Note: the PDK is modified. The flow below ran on ASAP7 with modified .lib files, in which the cells' delays, pin capacitances and power were randomly rescaled. The results are therefore not those of the original ASAP7. The other PDK files (.lef, .gds, wire RC) are unchanged.

--- src/rtl/a2s_pkg.sv ---
// rtl/a2s_pkg.sv - shared constants and handshake state type for the async-to-sync receiver
// Contents:
//   A2S_DW       default data word width
//   a2s_state_e  handshake FSM state (IDLE: So=0, ACK: So=1)
package a2s_pkg;

    localparam int A2S_DW = 64;

    typedef enum logic {
        IDLE = 1'b0,
        ACK  = 1'b1
    } a2s_state_e;

endpackage

--- src/rtl/a2s_rx_fifo.sv ---
// rtl/a2s_rx_fifo.sv - first-word-fall-through FIFO behind the async-to-sync receiver
// Parameters: DW word width, DEPTH words (power of 2, >= 2)
// Ports:
//   clk, reset      clock, synchronous active-high reset
//   push, din, full write side; a push is ignored while full
//   pop, dout, empty read side; dout is the head word, zero while empty
//   level           words stored, wr_ptr - rd_ptr
module a2s_rx_fifo #(
    parameter int DW    = 64,
    parameter int DEPTH = 4
) (
    input  logic                     clk,
    input  logic                     reset,
    input  logic                     push,
    input  logic [DW-1:0]            din,
    output logic                     full,
    input  logic                     pop,
    output logic [DW-1:0]            dout,
    output logic                     empty,
    output logic [$clog2(DEPTH):0]   level
);

    localparam int AW = $clog2(DEPTH);

    logic [DW-1:0] mem [DEPTH];
    logic [AW:0]   wr_ptr;
    logic [AW:0]   rd_ptr;
    logic          do_push;
    logic          do_pop;

    // The extra pointer bit distinguishes full from empty when the indices match.
    assign level   = wr_ptr - rd_ptr;
    assign full    = (level == (AW+1)'(DEPTH));
    assign empty   = (wr_ptr == rd_ptr);
    assign do_push = push && !full;
    assign do_pop  = pop && !empty;
    assign dout    = empty ? '0 : mem[rd_ptr[AW-1:0]];

    always_ff @(posedge clk) begin
        if (reset) begin
            wr_ptr <= '0;
            rd_ptr <= '0;
        end else begin
            if (do_push) wr_ptr <= wr_ptr + 1'b1;
            if (do_pop)  rd_ptr <= rd_ptr + 1'b1;
        end
    end

    // Storage needs no reset: contents are unobservable until written.
    always_ff @(posedge clk) begin
        if (do_push) mem[wr_ptr[AW-1:0]] <= din;
    end

endmodule

--- src/rtl/a2s_sync_rx.sv ---
// rtl/a2s_sync_rx.sv - receive side of a 4-phase async-to-sync bridge with FWFT output FIFO
// Parameters: DW word width, DEPTH FIFO words (power of 2, >= 2), SYNC_STAGES (>= 2)
// Ports:
//   CLK, RESET        clock, synchronous active-high reset
//   Si, Din           asynchronous request and bundled data from the sender
//   So                registered acknowledge back to the sender
//   m_data, m_valid   FIFO head word and its valid flag
//   m_ready           consumer accept; pop on m_valid && m_ready
//   fifo_level        words stored
//   token_count       pushes since reset, wrapping (only with A2S_RX_TOKEN_COUNT_EN)
module a2s_sync_rx
    import a2s_pkg::*;
#(
    parameter int DW          = A2S_DW,
    parameter int DEPTH       = 4,
    parameter int SYNC_STAGES = 2
) (
    input  logic                     CLK,
    input  logic                     RESET,
    input  logic                     Si,
    input  logic [DW-1:0]            Din,
    output logic                     So,
    output logic [DW-1:0]            m_data,
    output logic                     m_valid,
    input  logic                     m_ready,
    output logic [$clog2(DEPTH):0]   fifo_level
`ifdef A2S_RX_TOKEN_COUNT_EN
    ,
    output logic [31:0]              token_count
`endif
);

    logic [SYNC_STAGES-1:0] sync_q;
    logic                   si_s;
    a2s_state_e             state_q;
    a2s_state_e             state_d;
    logic                   push;
    logic                   full;
    logic                   empty;

    always_ff @(posedge CLK) begin
        if (RESET) sync_q <= '0;
        else       sync_q <= {sync_q[SYNC_STAGES-2:0], Si};
    end
    assign si_s = sync_q[SYNC_STAGES-1];

    always_ff @(posedge CLK) begin
        if (RESET) state_q <= IDLE;
        else       state_q <= state_d;
    end

    // Holding IDLE while full withholds So, which stalls the sender.
    always_comb begin
        state_d = state_q;
        push    = 1'b0;
        case (state_q)
            IDLE: begin
                if (si_s && !full) begin
                    state_d = ACK;
                    push    = 1'b1;
                end
            end
            ACK: begin
                if (!si_s) state_d = IDLE;
            end
            default: state_d = IDLE;
        endcase
    end

    assign So      = (state_q == ACK);
    assign m_valid = !empty;

    a2s_rx_fifo #(
        .DW    (DW),
        .DEPTH (DEPTH)
    ) u_fifo (
        .clk   (CLK),
        .reset (RESET),
        .push  (push),
        .din   (Din),
        .full  (full),
        .pop   (m_ready),
        .dout  (m_data),
        .empty (empty),
        .level (fifo_level)
    );

`ifdef A2S_RX_TOKEN_COUNT_EN
    always_ff @(posedge CLK) begin
        if (RESET)     token_count <= '0;
        else if (push) token_count <= token_count + 32'd1;
    end
`endif

endmodule
--- config.mk ---
export PLATFORM = asap7
export DESIGN_NAME = a2s_sync_rx
export DESIGN_NICKNAME = d
export VERILOG_FILES = /design/src/rtl/a2s_pkg.sv /design/src/rtl/a2s_rx_fifo.sv /design/src/rtl/a2s_sync_rx.sv
export SDC_FILE = /design/constraint.sdc
export NUM_CORES = 1
export LEC_CHECK = 0
export ABC_AREA = 1
export BUFFER_PORTS_ARGS = -buffer_cell BUFx2_ASAP7_75t_R
export CAP_MARGIN = 15
export CORE_UTILIZATION = 56
export CORNER = TC
export CTS_BUF_LIST = BUFx4_ASAP7_75t_R BUFx8_ASAP7_75t_R
export DETAILED_ROUTE_END_ITERATION = 8
export PLACE_DENSITY = 0.81
export SLEW_MARGIN = 5
export SYNTH_ARGS = -nofsm -noshare
export SYNTH_HDL_FRONTEND = slang
export SYNTH_SLANG_ARGS = --single-unit
export TC_NLDM_LIB_FILES = /design/modified/asap7sc7p5t_AO_RVT_TT_nldm_211120.lib /design/modified/asap7sc7p5t_INVBUF_RVT_TT_nldm_220122.lib /design/modified/asap7sc7p5t_OA_RVT_TT_nldm_211120.lib /design/modified/asap7sc7p5t_SIMPLE_RVT_TT_nldm_211120.lib /design/modified/asap7sc7p5t_SEQ_RVT_TT_nldm_220123.lib
--- constraint.sdc ---
# times in ps, capacitances in fF
create_clock -name CLK -period 270 [get_ports CLK]
set_input_delay 40.5 -clock CLK [delete_from_list [all_inputs] [get_ports CLK]]
set_output_delay 40.5 -clock CLK [all_outputs]
set_load 5 [all_outputs]
--- asap7_excerpts/config.mk ---
# From asap7/config.mk (excerpt)
# A value set with ?= is a default, which the design's own settings replace.
export DONT_USE_CELLS          = *x1p*_ASAP7* *xp*_ASAP7*
export DONT_USE_CELLS          += SDF* ICG*
export PLACE_DENSITY ?= 0.60
export MIN_ROUTING_LAYER       ?= M2
export MIN_CLK_ROUTING_LAYER   ?= M4
export MAX_ROUTING_LAYER       ?= M7
--- asap7_excerpts/tech.lef ---
# From asap7/lef/asap7_tech_1x_201209.lef (excerpt)
LAYER M2
  TYPE ROUTING ;
  DIRECTION HORIZONTAL ;
  WIDTH 0.018 ;
  PITCH 0.045 0.036 ;
END M2
LAYER M3
  TYPE ROUTING ;
  DIRECTION VERTICAL ;
  PITCH 0.036 ;
  WIDTH 0.018 ;
END M3
LAYER M4
  TYPE ROUTING ;
  DIRECTION HORIZONTAL ;
  PITCH 0.048 ;
  WIDTH 0.024 ;
END M4
LAYER M5
  TYPE ROUTING ;
  DIRECTION VERTICAL ;
  PITCH 0.048 ;
  WIDTH 0.024 ;
END M5
LAYER M6
  TYPE ROUTING ;
  DIRECTION HORIZONTAL ;
  PITCH 0.064 ;
  WIDTH 0.032 ;
END M6
LAYER M7
  TYPE ROUTING ;
  DIRECTION VERTICAL ;
  PITCH 0.064 ;
  WIDTH 0.032 ;
  TYPE ROUTING ;
  DIRECTION VERTICAL ;
END M7
# From asap7/lef/asap7sc7p5t_28_R_1x_220121a.lef (excerpt)
SITE asap7sc7p5t
  CLASS CORE ;
  SIZE 0.054 BY 0.270 ;
END asap7sc7p5t
--- asap7_excerpts/setRC.tcl ---
# From asap7/setRC.tcl (excerpt)
# Resistance in kohm and capacitance in fF, per um of wire. Final timing uses extracted values instead.
set_layer_rc -layer M2 -resistance 4.62311E-02 -capacitance 1.84542E-01
set_layer_rc -layer M3 -resistance 3.63251E-02 -capacitance 1.53955E-01
set_layer_rc -layer M4 -resistance 2.03083E-02 -capacitance 1.89434E-01
set_layer_rc -layer M5 -resistance 1.93005E-02 -capacitance 1.71593E-01
set_layer_rc -layer M6 -resistance 1.18619E-02 -capacitance 1.76146E-01
set_layer_rc -layer M7 -resistance 1.25311E-02 -capacitance 1.47030E-01
set_wire_rc -signal -resistance 3.23151E-02 -capacitance 1.73323E-01
set_wire_rc -clock -resistance 5.13971E-02 -capacitance 1.44549E-01
--- asap7_excerpts/modified/cells.lib ---
/* modified .lib (not the original values) */
/* Excerpt of the modified library that the flow read. Cells: for some kinds of gate, the type with
   the most total area after synthesis of run 1. Some cells of the worst setup path after layout of
   run 1 are included. Delay tables are given for some arcs of that path, cut to the rows and
   columns near its slews and loads. Of an arc's conditions, only those that set its delay on the
   path are kept. Further tables are examples, with their first few index points only. All files
   have the units and conditions of the first. Everything else is left out. */
/* /design/modified/asap7sc7p5t_AO_RVT_TT_nldm_211120.lib (modified) */
library (asap7sc7p5t_AO_RVT_TT_nldm_211120) {
  delay_model : table_lookup;
  capacitive_load_unit (1,ff);
  leakage_power_unit : "1pW";
  time_unit : "1ps";
  voltage_unit : "1V";
  nom_voltage : 0.7;
  lu_table_template (delay_template_7x7_x1) {
    variable_1 : input_net_transition;
    variable_2 : total_output_net_capacitance;
  }
  power_lut_template (power_template_7x7_x1) {
    variable_1 : input_transition_time;
    variable_2 : total_output_net_capacitance;
  }
  cell (AO21x1_ASAP7_75t_R) {
    area : 0.08748;
    leakage_power () {
      value : 183.213;
    }
    pin (Y) {
      direction : output;
      function : "(A1 * A2) + (B)";
      max_capacitance : 46.08;
      timing () {
        related_pin : "A1";
        timing_sense : positive_unate;
        timing_type : combinational;
        cell_rise (delay_template_7x7_x1) {
          index_1 ("5, 10");
          index_2 ("0.72, 1.44, 2.88");
          values ( \
            "12.6214, 15.0986, 19.6001", \
            "13.46, 15.9361, 20.4334" \
          );
        }
      }
      internal_power () {
        related_pin : "B";
        when : "(!A1 * !A2)";
        rise_power (power_template_7x7_x1) {
          index_1 ("5, 10, 20");
          index_2 ("0.72, 1.44");
          values ( \
            "0.135436, 0.140869", \
            "0.129862, 0.134988", \
            "0.1244, 0.12872" \
          );
        }
      }
    }
    pin (A1) {
      direction : input;
      capacitance : 0.700592;
      rise_capacitance : 0.700592;
      fall_capacitance : 0.689824;
    }
    pin (A2) {
      direction : input;
      capacitance : 0.718225;
      rise_capacitance : 0.718225;
      fall_capacitance : 0.717709;
    }
    pin (B) {
      direction : input;
      capacitance : 0.719129;
      rise_capacitance : 0.711283;
      fall_capacitance : 0.719129;
    }
  }
}
/* /design/modified/asap7sc7p5t_INVBUF_RVT_TT_nldm_220122.lib (modified) */
library (asap7sc7p5t_INVBUF_RVT_TT_nldm_211120) {
  lu_table_template (delay_template_7x7_x1) {
    variable_1 : input_net_transition;
    variable_2 : total_output_net_capacitance;
  }
  cell (BUFx2_ASAP7_75t_R) {
    area : 0.0729;
    leakage_power () {
      value : 201.91;
    }
    pin (Y) {
      direction : output;
      function : "A";
      max_capacitance : 92.16;
    }
    pin (A) {
      direction : input;
      capacitance : 0.657163;
      rise_capacitance : 0.657163;
      fall_capacitance : 0.657103;
    }
  }
  cell (BUFx3_ASAP7_75t_R) {
    area : 0.08748;
    pin (Y) {
      direction : output;
      function : "A";
      max_capacitance : 92.16;
      timing () {
        related_pin : "A";
        timing_sense : positive_unate;
        timing_type : combinational;
        cell_rise (delay_template_7x7_x1) {
          index_1 ("10, 20, 40");
          index_2 ("1.44, 2.88, 5.76");
          values ( \
            "12.6599, 14.4323, 17.5541", \
            "15.0955, 16.8502, 19.9511", \
            "18.9641, 20.7711, 23.9238" \
          );
        }
      }
    }
    pin (A) {
      direction : input;
      capacitance : 0.774396;
      rise_capacitance : 0.774396;
      fall_capacitance : 0.774366;
    }
  }
  cell (INVx1_ASAP7_75t_R) {
    area : 0.04374;
    leakage_power () {
      value : 67.5296;
    }
    pin (Y) {
      direction : output;
      function : "!A";
      max_capacitance : 46.08;
    }
    pin (A) {
      direction : input;
      capacitance : 0.849301;
      rise_capacitance : 0.849301;
      fall_capacitance : 0.848916;
    }
  }
  cell (INVx3_ASAP7_75t_R) {
    area : 0.0729;
    pin (Y) {
      direction : output;
      function : "!A";
      max_capacitance : 92.16;
      timing () {
        related_pin : "A";
        timing_sense : negative_unate;
        timing_type : combinational;
        cell_fall (delay_template_7x7_x1) {
          index_1 ("5, 10");
          index_2 ("1.44, 2.88");
          values ( \
            "4.77359, 6.2751", \
            "6.10909, 7.92835" \
          );
        }
      }
    }
    pin (A) {
      direction : input;
      capacitance : 2.4206;
      rise_capacitance : 2.41906;
      fall_capacitance : 2.4206;
    }
  }
}
/* /design/modified/asap7sc7p5t_OA_RVT_TT_nldm_211120.lib (modified) */
library (asap7sc7p5t_OA_RVT_TT_nldm_211120) {
  lu_table_template (delay_template_7x7_x1) {
    variable_1 : input_net_transition;
    variable_2 : total_output_net_capacitance;
  }
  power_lut_template (power_template_7x7_x1) {
    variable_1 : input_transition_time;
    variable_2 : total_output_net_capacitance;
  }
  cell (OAI21x1_ASAP7_75t_R) {
    area : 0.11664;
    leakage_power () {
      value : 240.946;
    }
    pin (Y) {
      direction : output;
      function : "(!A1 * !A2) + (!B)";
      max_capacitance : 46.08;
      timing () {
        related_pin : "A1";
        timing_sense : negative_unate;
        timing_type : combinational;
        cell_rise (delay_template_7x7_x1) {
          index_1 ("5, 10, 20");
          index_2 ("0.72, 1.44, 2.88");
          values ( \
            "7.95533, 10.1497, 14.5046", \
            "9.12342, 11.3398, 15.7222", \
            "11.5463, 13.8777, 18.2754" \
          );
        }
      }
      internal_power () {
        related_pin : "B";
        when : "(!A1 * A2)";
        rise_power (power_template_7x7_x1) {
          index_1 ("5, 10");
          index_2 ("0.72, 1.44, 2.88");
          values ( \
            "0.329816, 0.333358, 0.33905", \
            "0.320209, 0.326624, 0.328956" \
          );
        }
      }
    }
    pin (A1) {
      direction : input;
      capacitance : 1.36825;
      rise_capacitance : 1.36825;
      fall_capacitance : 1.34937;
    }
    pin (A2) {
      direction : input;
      capacitance : 1.17157;
      rise_capacitance : 1.17157;
      fall_capacitance : 1.17148;
    }
    pin (B) {
      direction : input;
      capacitance : 1.53835;
      rise_capacitance : 1.53572;
      fall_capacitance : 1.53835;
    }
  }
}
/* /design/modified/asap7sc7p5t_SIMPLE_RVT_TT_nldm_211120.lib (modified) */
library (asap7sc7p5t_SIMPLE_RVT_TT_nldm_211120) {
  lu_table_template (delay_template_7x7_x1) {
    variable_1 : input_net_transition;
    variable_2 : total_output_net_capacitance;
  }
  cell (AND2x2_ASAP7_75t_R) {
    area : 0.08748;
    leakage_power () {
      value : 193.224;
    }
    pin (Y) {
      direction : output;
      function : "(A * B)";
      max_capacitance : 92.16;
      timing () {
        related_pin : "A";
        timing_sense : positive_unate;
        timing_type : combinational;
        cell_rise (delay_template_7x7_x1) {
          index_1 ("5, 10, 20");
          index_2 ("1.44, 2.88, 5.76");
          values ( \
            "21.9762, 26.0286, 33.0692", \
            "23.3461, 27.3862, 34.454", \
            "25.9569, 29.9901, 37.0399" \
          );
        }
      }
    }
    pin (A) {
      direction : input;
      capacitance : 0.550992;
      rise_capacitance : 0.550992;
      fall_capacitance : 0.535917;
    }
    pin (B) {
      direction : input;
      capacitance : 0.600007;
      rise_capacitance : 0.599668;
      fall_capacitance : 0.600007;
    }
  }
  cell (FAx1_ASAP7_75t_R) {
    area : 0.20412;
    leakage_power () {
      value : 611.104;
    }
    pin (CON) {
      direction : output;
      function : "(!A * !B) + (!A * !CI) + (!B * !CI)";
      max_capacitance : 46.08;
    }
    pin (SN) {
      direction : output;
      function : "(A * B * !CI) + (A * !B * CI) + (!A * B * CI) + (!A * !B * !CI)";
      max_capacitance : 46.08;
      timing () {
        related_pin : "CI";
        timing_sense : positive_unate;
        timing_type : combinational;
        when : "(!A * B)";
        cell_fall (delay_template_7x7_x1) {
          index_1 ("5, 10, 20");
          index_2 ("1.44, 2.88");
          values ( \
            "63.6248, 97.6881", \
            "65.2906, 99.5444", \
            "68.9194, 103.634" \
          );
        }
      }
    }
    pin (A) {
      direction : input;
      capacitance : 1.82696;
      rise_capacitance : 1.82329;
      fall_capacitance : 1.82696;
    }
    pin (B) {
      direction : input;
      capacitance : 1.99671;
      rise_capacitance : 1.99586;
      fall_capacitance : 1.99671;
    }
    pin (CI) {
      direction : input;
      capacitance : 1.49446;
      rise_capacitance : 1.4923;
      fall_capacitance : 1.49446;
    }
  }
  cell (NAND2x1_ASAP7_75t_R) {
    area : 0.08748;
    leakage_power () {
      value : 122.256;
    }
    pin (Y) {
      direction : output;
      function : "(!A) + (!B)";
      max_capacitance : 46.08;
      timing () {
        related_pin : "A";
        timing_sense : negative_unate;
        timing_type : combinational;
        cell_rise (delay_template_7x7_x1) {
          index_1 ("5, 10, 20");
          index_2 ("0.72, 1.44");
          values ( \
            "12.8676, 16.5432", \
            "14.9947, 18.791", \
            "19.5309, 23.2556" \
          );
        }
      }
    }
    pin (A) {
      direction : input;
      capacitance : 1.27734;
      rise_capacitance : 1.27734;
      fall_capacitance : 1.23062;
    }
    pin (B) {
      direction : input;
      capacitance : 1.27753;
      rise_capacitance : 1.27561;
      fall_capacitance : 1.27753;
    }
  }
  cell (NOR2x1_ASAP7_75t_R) {
    area : 0.08748;
    leakage_power () {
      value : 208.44;
    }
    pin (Y) {
      direction : output;
      function : "(!A * !B)";
      max_capacitance : 46.08;
      timing () {
        related_pin : "A";
        timing_sense : negative_unate;
        timing_type : combinational;
        cell_rise (delay_template_7x7_x1) {
          index_1 ("5, 10, 20");
          index_2 ("0.72, 1.44, 2.88");
          values ( \
            "9.30614, 12.1194, 17.6615", \
            "10.8138, 13.6492, 19.2202", \
            "13.2076, 16.3627, 21.9635" \
          );
        }
      }
    }
    pin (A) {
      direction : input;
      capacitance : 1.24169;
      rise_capacitance : 1.19504;
      fall_capacitance : 1.24169;
    }
    pin (B) {
      direction : input;
      capacitance : 1.2613;
      rise_capacitance : 1.2613;
      fall_capacitance : 1.25824;
    }
  }
  cell (OR2x2_ASAP7_75t_R) {
    area : 0.08748;
    leakage_power () {
      value : 342.424;
    }
    pin (Y) {
      direction : output;
      function : "(A) + (B)";
      max_capacitance : 92.16;
      timing () {
        related_pin : "B";
        timing_sense : positive_unate;
        timing_type : combinational;
        cell_fall (delay_template_7x7_x1) {
          index_1 ("5, 10");
          index_2 ("1.44, 2.88, 5.76");
          values ( \
            "16.3729, 18.8497, 22.9331", \
            "17.3511, 19.8162, 23.9162" \
          );
        }
      }
    }
    pin (A) {
      direction : input;
      capacitance : 0.516851;
      rise_capacitance : 0.505367;
      fall_capacitance : 0.516851;
    }
    pin (B) {
      direction : input;
      capacitance : 0.531179;
      rise_capacitance : 0.531179;
      fall_capacitance : 0.52995;
    }
  }
  cell (XOR2x2_ASAP7_75t_R) {
    area : 0.16038;
    leakage_power () {
      value : 672.419;
    }
    pin (Y) {
      direction : output;
      function : "(A * !B) + (!A * B)";
      max_capacitance : 92.16;
      timing () {
        related_pin : "A";
        timing_sense : positive_unate;
        timing_type : combinational;
        when : "!B";
        cell_rise (delay_template_7x7_x1) {
          index_1 ("5, 10");
          index_2 ("1.44, 2.88");
          values ( \
            "16.1261, 18.861", \
            "16.9706, 19.7037" \
          );
        }
      }
    }
    pin (A) {
      direction : input;
      capacitance : 0.930045;
      rise_capacitance : 0.847538;
      fall_capacitance : 0.930045;
    }
    pin (B) {
      direction : input;
      capacitance : 0.981751;
      rise_capacitance : 0.981751;
      fall_capacitance : 0.97398;
    }
  }
}
/* /design/modified/asap7sc7p5t_SEQ_RVT_TT_nldm_220123.lib (modified) */
library (asap7sc7p5t_SEQ_RVT_TT_nldm_220123) {
  lu_table_template (delay_template_7x7) {
    variable_1 : input_net_transition;
    variable_2 : total_output_net_capacitance;
  }
  power_lut_template (passive_power_template_7x1) {
    variable_1 : input_transition_time;
  }
  cell (DFFHQNx1_ASAP7_75t_R) {
    area : 0.2916;
    leakage_power () {
      value : 477.853;
    }
    pin (QN) {
      direction : output;
      function : "IQN";
      max_capacitance : 46.08;
      timing () {
        related_pin : "CLK";
        timing_sense : non_unate;
        timing_type : rising_edge;
        cell_rise (delay_template_7x7) {
          index_1 ("5, 10, 20, 40");
          index_2 ("1.44, 2.88, 5.76");
          values ( \
            "42.442, 48.9498, 59.862", \
            "43.8616, 50.3708, 61.2816", \
            "46.5345, 53.043, 63.9547", \
            "50.965, 57.4781, 68.3863" \
          );
        }
      }
    }
    pin (CLK) {
      direction : input;
      capacitance : 0.574431;
      rise_capacitance : 0.574105;
      fall_capacitance : 0.574431;
      internal_power () {
        when : "(!D * !QN)";
        fall_power (passive_power_template_7x1) {
          index_1 ("5, 10, 20");
          values ( \
            "0.941093, 0.935464, 0.92579" \
          );
        }
      }
    }
    pin (D) {
      direction : input;
      capacitance : 0.676175;
      rise_capacitance : 0.676175;
      fall_capacitance : 0.672404;
    }
    ff (IQN,IQNN) {
      clocked_on : "CLK";
      next_state : "!D";
    }
  }
}
Results with the modified .lib:
# --- After elaboration in Yosys (flattened, before gate mapping) ---
# Memory sizes are Yosys's and may differ from the RTL's. A register that Yosys moved wholly into a read port is not among the register bits.
# Index checks and enable logic that the tools add are counted.
classes:
  muxes: 9
  eq_ne: 2
  n_bitwise: 1
  reduce_logical: 5
  n_addsub: 3
ops:
  columns: ["operator", "n"]
  rows:
  - ["64-bit 2-to-1 mux", 1]
  - ["3-bit by 1-bit adder with 3-bit output (second input constant)", 2]
  - ["1-bit 2-to-1 mux", 5]
  - ["2-bit 2-to-1 mux", 2]
  - ["3-bit equality test", 1]
  - ["3-bit equality test (second input constant)", 1]
  - ["1-bit logical AND", 3]
  - ["3-bit subtractor", 1]
  - ["1-bit logical NOT", 2]
  - ["1-bit case mux with 2 select lines", 1]
  - ["1-bit NOT", 1]
word_totals:
  in_bits: 68
  mem_bits_rw: 256
  regBits: 9
  wordCells: 25
  out_inout_bits: 69
  n_memories: 1
memory_table:
  columns: ["name", "words", "width", "rd", "rd_clocked_by_memory_dff", "write_ports", "line_no", "text"]
  rows:
  - ["u_fifo.mem", 4, 64, 1, 1, 1, "a2s_rx_fifo.sv:25", "logic [DW-1:0] mem [DEPTH];"]

# --- Logic depth before layout (Yosys ltp) ---
# Gate-level depths: netlist of run 1.
logic_depth:
  depth_word: 9
  mapped_depth: 11
  depth_no_buf: 8

# --- By module ---
# From an unflattened synthesis of run 1, not the netlist that was laid out.
unflattened:
  cells_unflattened: 1544
  area_unflattened_um2: 198.186
by_module_without_submodules:
  columns: ["module", "n_inst", "seq_area_each_um2", "area_each_um2", "cells_each"]
  rows:
  - ["a2s_rx_fifo", 1, 76.982, 196.466, 1533]
  - ["a2s_sync_rx", 1, 0.875, 1.720, 11]

# --- Worst setup path before layout of run 1 ---
# OpenSTA, ideal clock, no wires.
synth_path:
  path_type: "flip-flop to flip-flop"
  from: "reg u_fifo.wr_ptr[0]"
  to: "mem u_fifo.mem[1][10]"
  t_arrival_ps: 262.1
  setup_time_ps: 17.2
  period_less_slack_ps: 279.3
  stages_incl_launch_ff: 12
  setup_slack_ps: -9.3
  required_time_ps: 252.8
  path_buffers: 3
  path_cell_list: "DFFHQNx1 BUFx3 INVx1 OR2x2 FAx1 INVx1 XOR2x2 OAI21x1 OR2x2 BUFx6f BUFx12f OAI21x1"
synth_via:
  elab_chain_cells: 9
synth_lines:
  columns: ["item", "line_no", "text"]
  rows:
  - ["from (decl)", "a2s_rx_fifo.sv:26", "logic [AW:0] wr_ptr;"]
  - ["from (signal assigned)", "a2s_rx_fifo.sv:44", "if (do_push) wr_ptr <= wr_ptr + 1'b1;"]
  - ["3-bit subtractor", "a2s_rx_fifo.sv:32", "assign level = wr_ptr - rd_ptr;"]
  - ["3-bit equality test", "a2s_rx_fifo.sv:33", "assign full = (level == (AW+1)'(DEPTH));"]
  - ["1-bit logical NOT", "a2s_rx_fifo.sv:35, a2s_sync_rx.sv:58", null]
  - ["1-bit logical AND", "a2s_sync_rx.sv:58", "if (si_s && !full) begin"]
  - ["1-bit 2-to-1 mux", "a2s_sync_rx.sv:58", null]
  - ["1-bit 2-to-1 mux", "a2s_sync_rx.sv:56", "case (state_q)"]
  - ["1-bit logical AND", "a2s_rx_fifo.sv:35", "assign do_push = push && !full;"]
  - ["1-bit 2-to-1 mux", "a2s_rx_fifo.sv:51", "if (do_push) mem[wr_ptr[AW-1:0]] <= din;"]
  - ["1-bit 2-to-1 mux (implied by the code)", "a2s_rx_fifo.sv:51", null]
  - ["to (decl)", "a2s_rx_fifo.sv:25", null]
# Several ways; a longest one is shown, not always the timed one.

# --- Worst setup path after layout of run 1 ---
layout_path:
  from: "reg u_fifo.wr_ptr[0]"
  to: "out fifo_level[1]"
layout_via:
  elab_chain_cells: 1
layout_lines:
  columns: ["item", "line_no", "text"]
  rows:
  - ["3-bit subtractor", "a2s_rx_fifo.sv:32", null]
  - ["to (decl)", "a2s_sync_rx.sv:26", "output logic [$clog2(DEPTH):0] fifo_level"]
# Every way passes these cells.

# --- The excerpt's cells in the synthesized netlist of run 1 ---
synth_cells_by_type:
  columns: ["cell_type", "n", "area_um2"]
  rows:
  - ["DFFHQNx1", 267, 77.857]
  - ["OAI21x1", 454, 52.955]
  - ["AO21x1", 258, 22.570]
  - ["INVx1", 265, 11.591]
  - ["OR2x2", 71, 6.211]
  - ["BUFx2", 73, 5.322]
  - ["BUFx3", 24, 2.100]
  - ["XOR2x2", 6, 0.962]
  - ["NOR2x1", 9, 0.787]
  - ["NAND2x1", 4, 0.350]
  - ["FAx1", 1, 0.204]
  - ["AND2x2", 1, 0.087]
  - ["other types (12)", 108, 14.565]
  - ["total", 1541, 195.562]

# --- Cell delays on the worst setup path of the routed design of run 1 ---
# Extracted parasitics: loads include the wires, and delays are computed at the effective capacitance, not at the whole load.
layout_path_start:
  path_type: "flip-flop to output port"
  launch_clock_arrival_ps: 75.8
layout_path_arcs:
  columns: ["cell_type", "pins", "edges", "wire_delay_in_ps", "in_slew_ps", "fanout", "load_cap_fF", "cell_delay_ps"]
  rows:
  - ["DFFHQNx1", "CLK to QN", "rise to rise", 0.0, 13.3, 2, 1.84, 46.5]
  - ["BUFx3", "A to Y", "rise to rise", 0.2, 23.4, 1, 2.61, 17.1]
  - ["INVx3", "A to Y", "rise to fall", 0.2, 9.3, 2, 1.65, 6.1]
  - ["OR2x2", "B to Y", "fall to fall", 0.2, 6.2, 1, 1.62, 16.9]
  - ["FAx1", "CI to SN", "fall to fall", 0.1, 8.6, 1, 2.21, 82.2]
  - ["INVx1", "A to Y", "fall to rise", 0.5, 87.0, 1, 0.84, 21.7]
  - ["BUFx3", "A to Y", "rise to rise", 0.0, 25.0, 1, 5.28, 20.1]
layout_path_end:
  t_arrival_ps: 288.3
  required_time_ps: 229.5
  setup_slack_ps: -58.8

Results with the modified .lib:
==> results.json, run 1 <==
{
  "outcome": "finished, violations left",
  "violations": "setup timing",
  "cts.sinks": 267,
  "reg2regPathDepth": 13,
  "cp-end-kind": "output port",
  "numPortBuffers": 136,
  "layout_commonest_cell": "OAI21x1",
  "vias": 14960,
  "clockBufferDepth": 3,
  "rows": 68,
  "place_congestion": 0.5569,
  "drtIter0Drc": 248,
  "setup_ws_ps": -58.80,
  "syn2layout_area_growth_pct": 25.59,
  "io_pins": 137,
  "relSlewSlack_pct": 55.34,
  "overflow": 0,
  "dp_slack_ps": -5.923,
  "die_area_um2": 428.0,
  "rrSetupSlack_ps": -31,
  "grt_use_total_pct": 12.22,
  "rsz0062_at_grt": "true",
  "n_antenna_cell": 0,
  "ant_nets": 0,
  "clk_latency_ps": 76,
  "crit_type": "reg -> out",
  "routed_wl_um": 4841,
  "finalCriticalPeriod_ps": 328.8,
  "crit_arrival_ps": 288,
  "clkTransAtPathRegs_ps": 14,
  "peakVddDrop_v": 0.007310,
  "grt_max_degree": 64,
  "dp_hpwl_um": 2581,
  "synth_area_um2": 195.6,
  "yosysWarnings": 1,
  "regArea_um2": 77.90,
  "drive_gt1_share_pct": 28.91,
  "start_util_pct": 57.17,
  "setup_viol": 316,
  "worst_pin_slew_ps": 142.9,
  "multi_input_area_um2": 93.75,
  "drc": 0,
  "core_area_um2": 342.0,
  "hold_depth": 4,
  "hp-class": "in -> reg",
  "avgSynthCellArea_um2": 0.1269,
  "dieWidth_um": 20.69,
  "h-tree-depth": 1,
  "period_share_pct": 121.8,
  "ys_types": 24,
  "via_per_inst": 7.490,
  "path_max_fanout": 2,
  "skew_ps": 5.852,
  "numCtsBuffers": 29,
  "cellPowerDensity_nw_per_um2": 26080,
  "slew_viol_final": 0,
  "yosysSeqAreaShare_pct": 39.81,
  "nets": 1909,
  "synth_seq_cells": 267,
  "required_ps": 230,
  "fillers": 1443,
  "die_h_um": 20.69,
  "cts_tree": "built",
  "cts-root-buf": "BUFx4",
  "grt_pass1_wl_um": 6860,
  "drv_cap": 0,
  "p_leak_nw": 448.1,
  "crit_path_start_kind": "flop",
  "post_synth_inst_count": 1541,
  "hold_ws_ps": 3.672,
  "wl_per_cell_um": 2.424,
  "firstDrtPassIters": 4,
  "max_freq_mhz": 3041,
  "final_cell_mix": "OAI21x1, DFFHQNx1, INVx1, AO21x1, BUFx2",
  "grt_pass1_vias": 13500,
  "synth_fp_nets": 1610,
  "hold_viol_final": 0
}
## cell type report
cell class              count  share of cell area, %
inverters                 268                  4.898
repair inverters            1                0.04749
flip-flops and latches    267                  31.72
clock buffers              47                  3.051
clock inverters             5                 0.1247
repair buffers            391                  20.37
well taps                 136                  1.615
multi-input cells         882                  38.17
## logic make-up after synthesis
family	Yosys count	share of synthesized area, %
buffers and inverters	394	12.60
adders and majority gates	1	0.1044
DFF	267	39.81
and+or+nand+nor	88	3.974
xor gates and xnor gates	7	0.5741
AOI/OAI and AO/OA	784	42.94
## report_power, final
group          internal (W)  switching (W)  leakage, nW
combinational      0.000929        0.00126          308
clock              0.000512       0.000483         15.2
sequential          0.00298       0.000241          125
## final timing paths
kind / startpoint / end
max reg2reg: u_fifo.wr_ptr[0] / u_fifo.mem[1][47]
max: u_fifo.wr_ptr[0] / fifo_level[1]
min: m_ready / flop
min reg2reg: sync_q[0] / sync_q[1]
## sequential cells by signal, summed over array words and instances (netlist names), named ones only
| signal | flops |
|---|---|
| So | 1 |
| u_fifo.mem | 256 |
| u_fifo.rd_ptr | 3 |
| sync_q | 2 |
| u_fifo.wr_ptr | 3 |
## synth_stat cells (all sizes together)
| library cell | count | area, µm² |
|---|---|---|
| FA | 1 | 0.2041 |
| NOR2 | 10 | 0.9331 |
| AND2 | 1 | 0.08748 |
| AOI211 | 1 | 0.1750 |
| OAI21 | 454 | 52.95 |
| XNOR2 | 1 | 0.1604 |
| INV | 268 | 11.80 |
| AOI21 | 70 | 8.165 |
| AO21 | 258 | 22.57 |
| BUF | 126 | 12.84 |
| OR4 | 1 | 0.1021 |
| NAND2 | 4 | 0.3499 |
| OR2 | 71 | 6.211 |
| DFFHQN | 267 | 77.86 |
| XOR2 | 6 | 0.9623 |
| OR3 | 1 | 0.08748 |
| OA21 | 1 | 0.1021 |
## stage by stage
step                utilization (%)  cells  cell area, µm²  setup TNS (ps)  total power (W)
finish                        71.80   1997           245.6           -7591         0.006406
global route                  71.80   1997           245.6          -10558         0.006541
CTS                           68.18   1938           233.2           -4712         0.006297
detailed placement            60.14   1757           205.7          -506.7         0.005214
global placement              60.14   1757           205.7          -293.6         0.005182
floorplan                         -   1541           196.8          -764.8         0.004965
## per-layer routing
metal  track usage, %  wire, µm
M5              2.187       151
M3              26.14      2449
M2              28.41      1574
M7                  0         0
M4              2.271       666
M6                  0         0
## worst max-delay path, cell delays in order (launching register included)
cell and delay [ps]:
DFFHQNx1 46, BUFx3 17, INVx3 6, OR2x2 17, FAx1 82, INVx1 22, BUFx3 20
## repair_timing
| item | in CTS | in global routing |
|---|---|---|
| gates resized for setup | 181 | 170 |
| pin swaps | 6 | 10 |
| setup buffers | 33 | 57 |
| hold endpoints to repair | 250 | 5 |
| setup endpoints to repair | 186 | 326 |
| hold buffers | 70 | 2 |
| gates cloned | 27 | 25 |
(Power assumes the default switching activity.)
==> inputs of run 2 (changes only) <==
--- a/config.mk
+++ b/config.mk
@@ -12,7 +12,8 @@
 export CORNER = TC
 export CTS_BUF_LIST = BUFx4_ASAP7_75t_R BUFx8_ASAP7_75t_R
 export DETAILED_ROUTE_END_ITERATION = 8
-export PLACE_DENSITY = 0.81
+export GPL_TIMING_DRIVEN = 0
+export PLACE_DENSITY_LB_ADDON = 0.25
 export SLEW_MARGIN = 5
 export SYNTH_ARGS = -nofsm -noshare
 export SYNTH_HDL_FRONTEND = slang
Results with the modified .lib:
==> results.json, run 2 (same netlist as run 1, synthesis figures left out) <==
{
  "cellPowerDensity_nw_per_um2": 25460,
  "skew_ps": 7.180,
  "numPortBuffers": 136,
  "crit_type": "reg -> out",
  "routed_wl_um": 4862,
  "slew_viol_final": 0,
  "cts_tree": "built",
  "peakVddDrop_v": 0.007598,
  "nets": 1961,
  "wl_per_cell_um": 2.369,
  "critical_path.slowest_cell": "FAx1",
  "clk_latency_ps": 79,
  "via_per_inst": 7.295,
  "overflow": 0,
  "syn2layout_area_growth_pct": 30.13,
  "grt_use_total_pct": 13.38,
  "critPathMaxStageDelay_ps": 72,
  "grt_use_m2_pct": 31.30,
  "setup_ws_ps": -52.51,
  "cpMostUsedCell": "BUFx3",
  "wl_m3_um": 2439,
  "dieWidth_um": 20.69,
  "largest_reg_flops": 256,
  "critPathBufInv": 5,
  "use_m3_pct": 28.12,
  "path_cells": "BUFx3 -> BUFx6f -> INVx4 -> OR2x2 -> FAx1 -> INVx1 -> BUFx3",
  "clkTransAtPathRegs_ps": 14,
  "ant_nets": 0,
  "setup_viol": 325,
  "layout_commonest_cell": "OAI21x1",
  "cts.sinks": 267,
  "cts-root-buf": "BUFx4",
  "worst_pin_slew_ps": 81.34,
  "cp-end-kind": "output port",
  "dp.cells": 1813,
  "drv_cap": 0,
  "final_cells": 2052,
  "m4_length_um": 537,
  "numCtsBuffers": 30,
  "core_area_um2": 342.0,
  "required_ps": 230,
  "outcome": "finished, violations left",
  "hold_viol_final": 0,
  "n_antenna_cell": 0,
  "dp_slack_ps": -31.37,
  "rows": 68,
  "hp-class": "in -> reg",
  "h-tree-depth": 1,
  "path_max_fanout": 3,
  "use_m4_pct": 2.524,
  "placed_cell_area_um2": 210.7,
  "start_util_pct": 57.17,
  "design_area_um2": 254.5,
  "final_cell_mix": "OAI21x1, DFFHQNx1, INVx1, AO21x1, BUFx2",
  "relSlewSlack_pct": 74.58,
  "grt_pass1_vias": 13890,
  "place_congestion": 0.5418,
  "dp_hpwl_um": 2841,
  "violations": "setup timing",
  "drive_gt1_share_pct": 30.90,
  "finalCriticalPeriod_ps": 322.5,
  "crit_arrival_ps": 282,
  "period_share_pct": 119.4,
  "clockBufferDepth": 3,
  "drtIter0Drc": 240,
  "m2Wirelength_um": 1742,
  "io_pins": 137,
  "die_h_um": 20.69,
  "firstDrtPassIters": 4,
  "die_area_um2": 428.0,
  "grt_busiest_layer": "M2",
  "vias": 14970,
  "crit_family": "buffers and inverters",
  "crit_path_start_kind": "flop",
  "rsz0062_at_grt": "true",
  "p_leak_nw": 477.4,
  "drc": 0,
  "tns_ps": -10241,
  "grt_pass1_wl_um": 7342,
  "grt_max_degree": 15,
  "max_freq_mhz": 3101
}
-- run 2: cell types whose count changed in the layout (fill, tap and decap cells not counted), moves of 3 or more --
cell     change
OR2x6        -3
BUFx6f      -37
INVx4        +3
BUFx2       +49
BUFx4        -3
BUFx12f     +46
-- run 2: cell type report --
type,count,area (µm²)
Buffer,118,18.74
Clock buffer,47,7.567
Clock inverter,9,0.5686
Fill cell,1528,87.55
Inverter,268,12.06
Multi-Input combinational cell,880,93.36
Sequential cell,267,77.90
Tap cell,136,3.966
Timing Repair Buffer,324,40.01
Timing Repair inverter,3,0.3353
-- run 2: path summary, 6_finish.rpt --
path,from,end,slack (ps),cells after the start
setup / recovery,u_fifo.wr_ptr[0],fifo_level[1],-53,7
hold / removal,Din[17],u_fifo.mem[3][17],7,4
setup reg to reg,u_fifo.wr_ptr[0],u_fifo.mem[3][53],-40,15
hold reg to reg,sync_q[0],sync_q[1],44,1
-- run 2: worst register-to-register path, stage delays in order (launching register included) --
cell	delay, ps
DFFHQNx1	41
BUFx3	16
BUFx6f	14
INVx4	6
OR2x2	18
FAx1	39
BUFx3	21
XOR2x2	22
BUFx6f	14
AOI21x1	13
BUFx6f	19
BUFx12f	19
INVx13	10
BUFx6f	20
BUFx12f	13
OAI21x1	10
-- run 2: per-layer routing --
metal	part of all wire [%]	vias to the layer above
M1	-	5739
M6	0	0
M5	2.9	0
M7	0	-
M2	36	8116
M3	50	981
M4	11	133
-- run 2: power by group --
group	internal, W	switching, W
registers	0.00298	0.000235
logic	0.000971	0.00127
clock network	0.000524	0.000500
total	0.00447	0.00201
-- run 2: stage by stage --
step / power [W] / util [%] / hold WS, ps
after CTS: 0.006450 / 73.63 / 4.225
after global placement: 0.005197 / 61.60 / 42.70
final: 0.006478 / 74.40 / 6.947
after floorplan: 0.004965 / - / 35.89
after global routing: 0.006622 / 74.40 / 2.908
after detailed placement: 0.005221 / 61.60 / 43.94
-- run 2: timing repair --
item | in CTS | in global routing
setup buffers | 49 | 20
hold buffers | 73 | 0
cloned | 55 | 8
setup endpoints to repair | 321 | 326
pin swaps | 11 | 7
hold endpoints to repair | 263 | 0
resized for setup | 398 | 79
